**config.mk**
```make
export PLATFORM = asap7
export DESIGN_NAME = alu_exec_pipe
export DESIGN_NICKNAME = d
export VERILOG_FILES = /design/src/rtl/alu_exec_pipe.sv
export SDC_FILE = /design/constraint.sdc
export NUM_CORES = 1
export LEC_CHECK = 0
export BUFFER_PORTS_ARGS = -buffer_cell BUFx2_ASAP7_75t_R
export CAP_MARGIN = 25
export CORE_MARGIN = 1
export CORE_UTILIZATION = 40
export CORNER = BC
export DETAILED_ROUTE_END_ITERATION = 16
export SLEW_MARGIN = 20
export SYNTH_ARGS = -nofsm -noshare
export SYNTH_HDL_FRONTEND = slang
export SYNTH_SLANG_ARGS = --single-unit
```
**constraint.sdc**
```tcl
# times in ps, capacitances in fF
create_clock -name clk -period 1135 [get_ports clk]
set_input_delay 227 -clock clk [delete_from_list [all_inputs] [get_ports clk]]
set_output_delay 227 -clock clk [all_outputs]
set_load 1 [all_outputs]
```
**src/rtl/alu_exec_pipe.sv**
```systemverilog
// Pipelined execute-stage ALU with a valid/ready handshake and tag passthrough.
// Computes in stage 1; the later stages only delay the result. Also counts delivered overflows.
module alu_exec_pipe #(
  parameter int WIDTH   = 32,
  parameter int LATENCY = 2,
  parameter int TAG_W   = 5,
  parameter int CNT_W   = 8
) (
  input  logic                     clk,
  input  logic                     rst_n,
  input  logic                     in_valid,
  output logic                     in_ready,
  input  logic [WIDTH-1:0]         in_a,
  input  logic [WIDTH-1:0]         in_b,
  input  logic [3:0]               in_op,
  input  logic [$clog2(WIDTH)-1:0] in_shamt,
  input  logic [TAG_W-1:0]         in_tag,
  output logic                     out_valid,
  input  logic                     out_ready,
  output logic [WIDTH-1:0]         out_result,
  output logic                     out_overflow,
  output logic                     out_zero,
  output logic                     out_illegal,
  output logic [TAG_W-1:0]         out_tag,
  input  logic                     ovf_clear,
  output logic [CNT_W-1:0]         ovf_count
);

  localparam int M = WIDTH - 1;

  typedef struct packed {
    logic [WIDTH-1:0] res;
    logic             ovf;
    logic             zero;
    logic             ill;
    logic [TAG_W-1:0] tag;
  } stg_t;

  stg_t               r_stg [LATENCY];
  logic [LATENCY-1:0] r_vld;
  logic [LATENCY-1:0] w_adv;
  logic [CNT_W-1:0]   r_cnt;

  stg_t               w_new;
  logic [WIDTH-1:0]   w_sum;
  logic [WIDTH-1:0]   w_diff;
  logic               w_gt;
  logic               w_lt;
  logic               w_gtu;
  logic               w_ltu;
  logic               w_cnt_inc;

  assign w_sum  = in_a + in_b;
  assign w_diff = in_a - in_b;
  assign w_gt   = $signed(in_a) > $signed(in_b);
  assign w_lt   = $signed(in_a) < $signed(in_b);
  assign w_gtu  = in_a > in_b;
  assign w_ltu  = in_a < in_b;

  always_comb begin
    w_new     = '0;
    w_new.tag = in_tag;
    unique case (in_op)
      4'd0: begin
        w_new.res = w_sum;
        w_new.ovf = (in_a[M] == in_b[M]) && (w_sum[M] != in_a[M]);
      end
      4'd1: begin
        w_new.res = w_diff;
        w_new.ovf = (in_a[M] != in_b[M]) && (w_diff[M] != in_a[M]);
      end
      4'd2:  w_new.res = in_a & in_b;
      4'd3:  w_new.res = in_a | in_b;
      4'd4:  w_new.res = in_a << in_shamt;
      4'd5:  w_new.res = in_a >> in_shamt;
      4'd6:  w_new.res = $unsigned($signed(in_a) >>> in_shamt);
      4'd7:  w_new.res = {{(WIDTH-1){1'b0}}, w_gt};
      4'd8:  w_new.res = {{(WIDTH-1){1'b0}}, w_lt};
      4'd9:  w_new.res = in_a ^ in_b;
      4'd10: w_new.res = ~(in_a | in_b);
      4'd11: w_new.res = {{(WIDTH-1){1'b0}}, w_gtu};
      4'd12: w_new.res = {{(WIDTH-1){1'b0}}, w_ltu};
      default: w_new.ill = 1'b1;
    endcase
    w_new.zero = (w_new.res == '0);
  end

  // A stage may advance if it or any stage after it has a hole, or the
  // consumer takes the head; walking back from the tail avoids a comb loop.
  always_comb begin
    logic go;
    go    = out_ready;
    w_adv = '0;
    for (int k = LATENCY - 1; k >= 0; k--) begin
      go       = go || !r_vld[k];
      w_adv[k] = go;
    end
  end

  assign in_ready = w_adv[0];

  always_ff @(posedge clk or negedge rst_n) begin
    if (!rst_n) begin
      r_vld <= '0;
      for (int k = 0; k < LATENCY; k++) r_stg[k] <= '0;
    end else begin
      if (w_adv[0]) begin
        r_vld[0] <= in_valid;
        if (in_valid) r_stg[0] <= w_new;
      end
      for (int k = 1; k < LATENCY; k++) begin
        if (w_adv[k]) begin
          r_vld[k] <= r_vld[k-1];
          if (r_vld[k-1]) r_stg[k] <= r_stg[k-1];
        end
      end
    end
  end

  assign out_valid    = r_vld[LATENCY-1];
  assign out_result   = r_stg[LATENCY-1].res;
  assign out_overflow = r_stg[LATENCY-1].ovf;
  assign out_zero     = r_stg[LATENCY-1].zero;
  assign out_illegal  = r_stg[LATENCY-1].ill;
  assign out_tag      = r_stg[LATENCY-1].tag;

  assign w_cnt_inc = out_valid && out_ready && out_overflow;

  always_ff @(posedge clk or negedge rst_n) begin
    if (!rst_n) begin
      r_cnt <= '0;
    end else if (ovf_clear) begin
      r_cnt <= '0;
    end else if (w_cnt_inc && (r_cnt != '1)) begin
      r_cnt <= r_cnt + 1'b1;
    end
  end

  assign ovf_count = r_cnt;

endmodule

```
==> metrics, run 1 <==
status=finished, final reports clean; Ant. Diodes=0; Iter 0 DRT Violations=690; Die Wd=26.3 um; first-pass GRT wire length=11300 um; sequential standard cell area=34.1 um2; Pint=0.000340 W; vias=21881; worst-case clock buffer depth=2; sequential-to-total area share from yosys stat=0.144; Critical Path AT=725 ps; Synth Instances=2087; core area=584 um2; Die ar.=694 um2; Final Core Density=0.416; filler instances=3037; row cnt=89; Net Switching=0.000251 W; hold buffers post-CTS=0; element type at the critical path end=register; hold path endpoint=r_stg[73]; kind of critical path=primary input to register; final slew viol count=0; Post-synth top flop=DFFASRHQNx1; pwr/cell area=2430 nW/um2; Clock Power Share=0.158; Root Driver=BUFx8; Vias/cell=9.52; max_cap viols=0; post-CTS setup buffers=0; yosys warns=1; first-pass iteration count of the detailed router=6; M3 GRT Util=0.255; period utilisation layout=0.613; unrepaired setup endpoints after global routing=false; Avg Cell Area, Syn=0.114 um2; Reg2Reg Capture Point=r_stg[46]; clk_skew=3.97 ps; Tmin final=696 ps; crit path max fanout=47; cell total after placement=2281; R2R Setup Slk=799 ps; switching share of total power=0.424; synth-to-layout area growth=2.58%; top cells by area, synth=DFFASRHQNx1 (14%), OA21x2 (7.2%), OA211x2 (6.6%), NAND2x1 (6.3%), AO21x1 (6.0%); final setup TNS=0 ps; nets@finish=2201; R2R Path Start=r_vld[0]; number of port buffers=132; cells on worst reg2reg path=10; Initial Utilization=0.406; Max-slew headroom=0.248; Post-CTS Resized=0; Ports=133; Final GP Congestion=0.705; Sequential Power Share=0.244; top cell type's share of synthesized area=0.144; CTS tree=done; share of layout cells above drive strength 1=0.406; GRT overflow=0; leakage power=150 nW; global route hottest layer=M2; gr usage total=0.131; DR WL/cell=3.45 um; DRC viols=0; worst slew pin tran=240 ps; area of the multi-input gates=179 um2; Hold Worst Slack=41.2 ps; GRT M2 Usage=0.313; Clock Sinks=90; Routed Antenna Nets=0; Vert. Die Dim=26.3 um; H-tree Lvls=3; final cell count without fillers=2298; final setup vio count=0; vias in the first global route=17847; Hold WC Path Type=register to register; Placed Area=240 um2; Worst-Skew Late Latency=45 ps; Mapped Area=237 um2; synth unique cells=50; Fin. Hold Viols=0; Min-Delay Path Depth=1; Detailed Place HPWL=6310 um; ys async rst share=1.00; final WL=7940 um; Synth Register Bits=90; crit start category=primary input; Clock transition at path regs=14 ps; largest net degree at the start of global routing=149; CTS Buf Count=9; Max Fclk=1.44 GHz; grt M4 use=0.0400; Combinational Power Share=0.598; Worst VDD drop=1.06 mV; Crit path required time=1164 ps; hold path startpoint=r_stg[73]; Final Cell Area=243 um2; area leader, netlist=DFFASRHQNx1
## worst max path at each step
stage | startpoint | to | slack (ps) | cells past startpoint
6_report | in_op[0] | r_stg[46] | 439 | 11
5_1_grt | in_op[0] | r_stg[46] | 449 | 11
4_1_cts | in_op[0] | r_stg[46] | 474 | 11
3_5_place_dp | in_op[0] | r_stg[46] | 429 | 11
3_3_place_gp | in_op[0] | r_stg[46] | 437 | 11
2_1_floorplan | in_b[2] | r_stg[46] | 500 | 18
## power groups by stage
stage | registers [W] | logic [W] | clock network (W)
global route | 0.000145 | 0.000363 | 0.0000980
floorplan | 0.000145 | 0.000302 | 0
CTS | 0.000144 | 0.000348 | 0.0000946
finish | 0.000144 | 0.000353 | 0.0000934
detailed placement | 0.000147 | 0.000347 | 0
global placement | 0.000147 | 0.000345 | 0
## routing by layer
metal  part of all wire  wire (um)
M2                 0.36       2840
M6               0.0020         16
M3                 0.47       3720
M7               0.0026         21
M4                 0.14       1110
M5                0.030        235
## worst max-delay path, stage by stage
cell,delay [ps]
BUFx2,52
NOR2x1,62
NAND2x1,87
OA222x2,50
AND4x1,24
AND4x1,29
AND5x1,31
AND5x1,34
AND5x2,31
AND5x2,26
AO21x2,15
## registers in the layout (all words and copies together) (netlist names)
| signal | cells |
|---|---|
| out_zero | 1 |
| out_illegal | 1 |
| r_vld | 2 |
| out_overflow | 1 |
| out_result | 32 |
| r_stg | 40 |
| out_tag | 5 |
| ovf_count | 8 |
## layout by cell type (no fill, tap or decap), types with 65 or more instances in the layout
master       count
OA21x2         168
INVx1          137
DFFASRHQNx1     90
OR3x1          138
BUFx2          132
OA211x2        134
TIEHIx1         90
MAJx2           65
AO21x1         162
NAND2x1        170
AND2x2         134
AND3x1          80
## layout make-up
| class | count | share of cell area |
|---|---|---|
| Sequential cell | 90 | 0.140 |
| Tap cell | 178 | 0.0213 |
| Clock buffer | 11 | 0.00774 |
| Clock inverter | 5 | 0.00396 |
| Timing Repair Buffer | 141 | 0.0471 |
| Tie cell | 90 | 0.0162 |
| Inverter | 147 | 0.0272 |
| Multi-Input combinational cell | 1636 | 0.736 |
## metrics by stage
| step | worst slack (ps) | total power [W] |
|---|---|---|
| floorplan | 500 | 0.000447 |
| global placement | 437 | 0.000492 |
| detailed placement | 429 | 0.000494 |
| CTS | 474 | 0.000587 |
| global route | 449 | 0.000607 |
| finish | 439 | 0.000591 |
## synth_stat cells (all sizes together), types with 9 or more instances
library cell,number
AND2,134
AOI22,14
OR2,46
AO22,34
OA21,168
DFFASRHQN,90
XOR2,23
NOR2,56
AND5,17
OAI21,29
OR3,138
AND3,80
OA22,17
AO32,23
AO221,26
OR4,28
XNOR2,55
AOI21,63
AOI211,13
AND4,51
BUF,213
NAND2,171
OR5,11
AO31,19
AOI221,14
AO211,9
INV,147
OA211,134
MAJ,65
AO21,164
## kinds of logic (layout without fill, tap and decap cells)
group / after synthesis / in the layout / synth area share
AO/OA/AOI/OAI: 743 / 743 / 0.371
AND/OR/NAND/NOR: 747 / 747 / 0.293
adder cells (fa/ha/maj): 68 / 68 / 0.0386
other: 1 / 90 / 0.000185
buffers and inverters: 360 / 304 / 0.101
XOR/XNOR: 78 / 78 / 0.0528
flip-flops: 90 / 90 / 0.144
No activity file was read; power rests on OpenSTA's default activity.
==> inputs of run 2 (changes only) <==
- clock period: 1135 -> 640 ps (I/O delays scaled with it)
==> metrics, run 2 (synthesis results as in run 1) <==
Vert. Die Dim=26.3 um; Ant. Diodes=0; filler instances=3041; worst-case clock buffer depth=2; Top reg by flops=r_stg; crit start category=primary input; Hold Worst Slack=40.7 ps; H-tree Lvls=3; Clock Sinks=90; commonest non-fill, non-tap cell in the layout=NAND2x1; period utilisation layout=0.847; Critical Path AT=571 ps; Root Driver=BUFx8; share of layout cells above drive strength 1=0.412; final slew viol count=0; Fin. Hold Viols=0; Tmin final=542 ps; first-pass GRT wire length=11700 um; pre-CTS setup slack=60.8 ps; worst slew pin tran=236 ps; final WL=8310 um; final setup vio count=0; Final GP Congestion=0.684; Hold WC Path Type=register to register; Max Fclk=1.84 GHz; max reg flops=40; post-route worst setup slack=97.9 ps; Clock transition at path regs=14 ps; leakage power=152 nW; row cnt=89; clk_skew=2.95 ps; Die Wd=26.3 um; element type at the critical path end=register; Crit path required time=669 ps; most frequent cells in the layout=NAND2x1 (170), OA21x2 (168), AO21x1 (162); final setup TNS=0 ps; Power Total=0.00105 W; kind of critical path=primary input to register; pwr/cell area=4270 nW/um2; vias in the first global route=18196; core area=584 um2; Worst VDD drop=1.99 mV; Final Cell Area=245 um2; Routed Antenna Nets=0; Detailed Place HPWL=6630 um; Post-CTS Resized=0; Iter 0 DRT Violations=768; Initial Utilization=0.406; status=finished, final reports clean; DR WL/cell=3.58 um; hold buffers post-CTS=0; number of port buffers=132; Placed Area=242 um2; CTS tree=done; cells on worst reg2reg path=10; vias=22065; Max-slew headroom=0.264; GRT overflow=0; first-pass iteration count of the detailed router=4; max_cap viols=0; crit path max fanout=13; nets@finish=2224; Min-Delay Path Depth=1; Die ar.=694 um2; largest net degree at the start of global routing=65; unrepaired setup endpoints after global routing=false; CTS Buf Count=9; synth-to-layout area growth=3.33%; gr usage total=0.137; Ports=133; DRC viols=0; Worst-Skew Late Latency=44 ps; post-CTS setup buffers=0; Vias/cell=9.51
-- run 2: path summary, 6_finish.rpt --
path	startpoint	endpoint	slack (ps)
min in group asynchronous	rst_n	out_tag[0]	96
hold reg to reg	r_stg[47]	r_stg[47]	41
setup / recovery	in_a[8]	r_stg[46]	98
setup reg to reg	r_vld[0]	r_stg[46]	308
max in group asynchronous	rst_n	out_result[3]	430
hold / removal	r_stg[47]	r_stg[47]	41
-- run 2: worst max-delay path: stages --
cell and delay [ps]:
BUFx2 26, XOR2x2 44, NOR2x1 15, AO32x1 26
AO21x1 15, AO21x1 32, AO221x1 37, AO21x1 18
AO21x1 22, FAx1 29, OA33x2 23, OA211x2 19
AND4x1 25, OAI21x1 10, AOI221x1 21, AND5x2 31
AND5x2 26, AO21x2 15
-- run 2: cell type report --
class	count	area, um2	share of cell area
clock buffer	9	1.57	0.00643
clock inverter	7	1.36	0.00554
inverter	147	6.60	0.0270
multi-input combinational	1636	179	0.731
sequential	90	34.1	0.139
tap	178	5.19	0.0212
tie	90	3.94	0.0161
timing repair buffer	164	13.1	0.0536
-- run 2: layer usage --
layer,vias to the layer above,routed length (um),GRT usage
M7,-,9,0.00136
M6,4,3,0.000446
M5,8,292,0.0310
M4,237,1310,0.0568
M3,2077,3790,0.263
M2,12147,2900,0.318
M1,7592,-,-
-- run 2: stage by stage --
| step | utilization | cells |
|---|---|---|
| 2_1_floorplan | - | 2176 |
| 3_3_place_gp | 0.413 | 2303 |
| 3_5_place_dp | 0.414 | 2305 |
| 4_1_cts | 0.419 | 2321 |
| 5_1_grt | 0.419 | 2321 |
| 6_report | 0.419 | 2321 |
-- run 2: where the power goes --
part / switching (W) / internal (W)
Sequential: 0.0000201 / 0.000235
Combinational: 0.000345 / 0.000286
Clock: 0.0000863 / 0.0000727
==> inputs of run 3 (changes only) <==
- ABC_AREA: default -> 1
- clock period: 640 -> 455 ps (I/O delays scaled with it)
==> metrics, run 3 <==
status=finished, final reports clean; Max Fclk=2.43 GHz; Hold WC Path Type=register to register; max reg flops=40; unrepaired setup endpoints after global routing=false; Initial Utilization=0.404; final setup TNS=0 ps; Critical Path Stages=27; Slowest cell on crit path=XNOR2x2; DR WL/cell=2.69 um; Crit path required time=493 ps; crit start category=primary input; gr usage total=0.122; Vias/cell=7.67; Avg Cell Area, Syn=0.104 um2; Critical Path AT=449 ps; filler instances=3260; Detailed Place HPWL=6310 um; Post-synth top flop=DFFASRHQNx1; Mapped Area=245 um2; vias in the first global route=18262; Tmin final=411 ps; largest stage delay on the critical path=30 ps; share of layout cells above drive strength 1=0.226; Vert. Die Dim=26.8 um; Fin. Hold Viols=0; CTS Buf Count=9; Min-Delay Path Depth=1; top cells by area, synth=DFFASRHQNx1 (14%), NAND2x1 (12%), NOR2x1 (12%), AOI21x1 (11%), OAI21x1 (11%); Ant. Diodes=0; Routed Antenna Nets=0; Root Driver=BUFx8; first-pass iteration count of the detailed router=4; element type at the critical path end=register; crit path max fanout=5; leakage power=158 nW; Clock transition at path regs=9 ps; post-route worst setup slack=43.6 ps; cell total after placement=2707; Die ar.=716 um2; worst-case clock buffer depth=2; commonest non-fill, non-tap cell in the layout=NAND2x1; vias=20883; final slew viol count=0; final setup vio count=0; Post-CTS Resized=0; first-pass GRT wire length=10600 um; Synth Register Bits=90; synth unique cells=44; Max-slew headroom=0.313; core area=608 um2; final cell count without fillers=2722; Top reg by flops=r_stg; most instantiated cells after synthesis=NAND2x1 (350), NOR2x1 (347), INVx1 (268), AOI21x1 (241), OAI21x1 (232); Ports=133; most frequent cells in the layout=NAND2x1 (349), NOR2x1 (346), INVx1 (265); sequential-to-total area share from yosys stat=0.139; Final GP Congestion=0.651; row cnt=91; Die Wd=26.8 um; DRC viols=0; Worst-Skew Late Latency=47 ps; Clock Sinks=90; max_cap viols=0; yosys warns=1; ys async rst share=1.00; CTS tree=done; most common cell in the synthesized netlist=NAND2x1; pwr/cell area=5810 nW/um2; nets@finish=2622; kind of critical path=primary input to register; H-tree Lvls=3; final WL=7320 um; GRT overflow=0; hold buffers post-CTS=0; CP top delay family=simple AND/OR/NAND/NOR gates; pre-CTS setup slack=1.56 ps; clk_skew=2.78 ps; number of port buffers=132; Worst VDD drop=2.90 mV; Power Total=0.00154 W; post-CTS setup buffers=0; top cell type's share of synthesized area=0.139; period utilisation layout=0.904; cells on worst reg2reg path=5; worst slew pin tran=220 ps; largest net degree at the start of global routing=70; CP bufs+invs=5; synth-to-layout area growth=8.24%; Synth Instances=2353; Iter 0 DRT Violations=432; area leader, netlist=DFFASRHQNx1
==> run 3: cells by family (layout without fill, tap and decap cells) <==
logic type	count (synthesis)	in the layout	share of synthesized area
AOI/OAI and AO/OA	805	805	0.359
xor gates and xnor gates	64	64	0.0419
adders and majority gates	4	4	0.00303
buffers and inverters	441	539	0.102
DFF	90	90	0.139
other	1	90	0.000178
and+or+nand+nor	948	948	0.354
==> run 3: worst paths after layout <==
check | start | end | slack (ps)
setup / recovery | in_a[10] | r_stg[46] | 44
hold / removal | r_stg[45] | r_stg[45] | 40
setup reg to reg | r_vld[1] | out_result[12] | 221
hold reg to reg | r_stg[45] | r_stg[45] | 40
max in group asynchronous | rst_n | r_stg[47] | 299
min in group asynchronous | rst_n | out_result[2] | 80
==> run 3: through the flow <==
stage                      util  hold WS (ps)  instance area, um2
final                     0.437          39.7                 266
after global routing      0.437          41.2                 266
after CTS                 0.437          39.8                 266
after detailed placement  0.432          39.6                 262
after global placement    0.432          39.6                 262
after floorplan               -          38.2                 249
==> run 3: power by group <==
| part | switching [W] | total (W) | internal (W) |
|---|---|---|---|
| Clock | 0.000127 | 0.000305 | 0.000178 |
| Combinational | 0.000552 | 0.000904 | 0.000351 |
| Sequential | 0.0000275 | 0.000333 | 0.000306 |
| Total | 0.000707 | 0.00154 | 0.000835 |
==> run 3: per-layer routing <==
metal / up-vias / routed length (um) / GRT usage
M1: 7874 / - / -
M2: 11508 / 2720 / 0.289
M3: 1365 / 3550 / 0.249
M4: 132 / 894 / 0.0325
M5: 4 / 156 / 0.0188
M6: 0 / 0 / 0
M7: - / 0 / 0
==> run 3: cell type report <==
class                      count  area (um2)  share of cell area
clock buffer                   9        2.74              0.0103
sequential                    90        34.1               0.128
clock inverter                 6       0.525             0.00198
tap                          182        5.31              0.0200
multi-input combinational   1821         186               0.701
inverter                     278        12.4              0.0468
timing repair buffer         246        20.3              0.0764
tie                           90        3.94              0.0148
==> run 3: worst reg2reg max path, stage by stage, from the launching register on <==
cell and delay [ps]:
DFFASRHQNx1 49, NOR2x1 20, NOR2x2 46, BUFx6f 48, NAND2x1 39, OA21x2 18
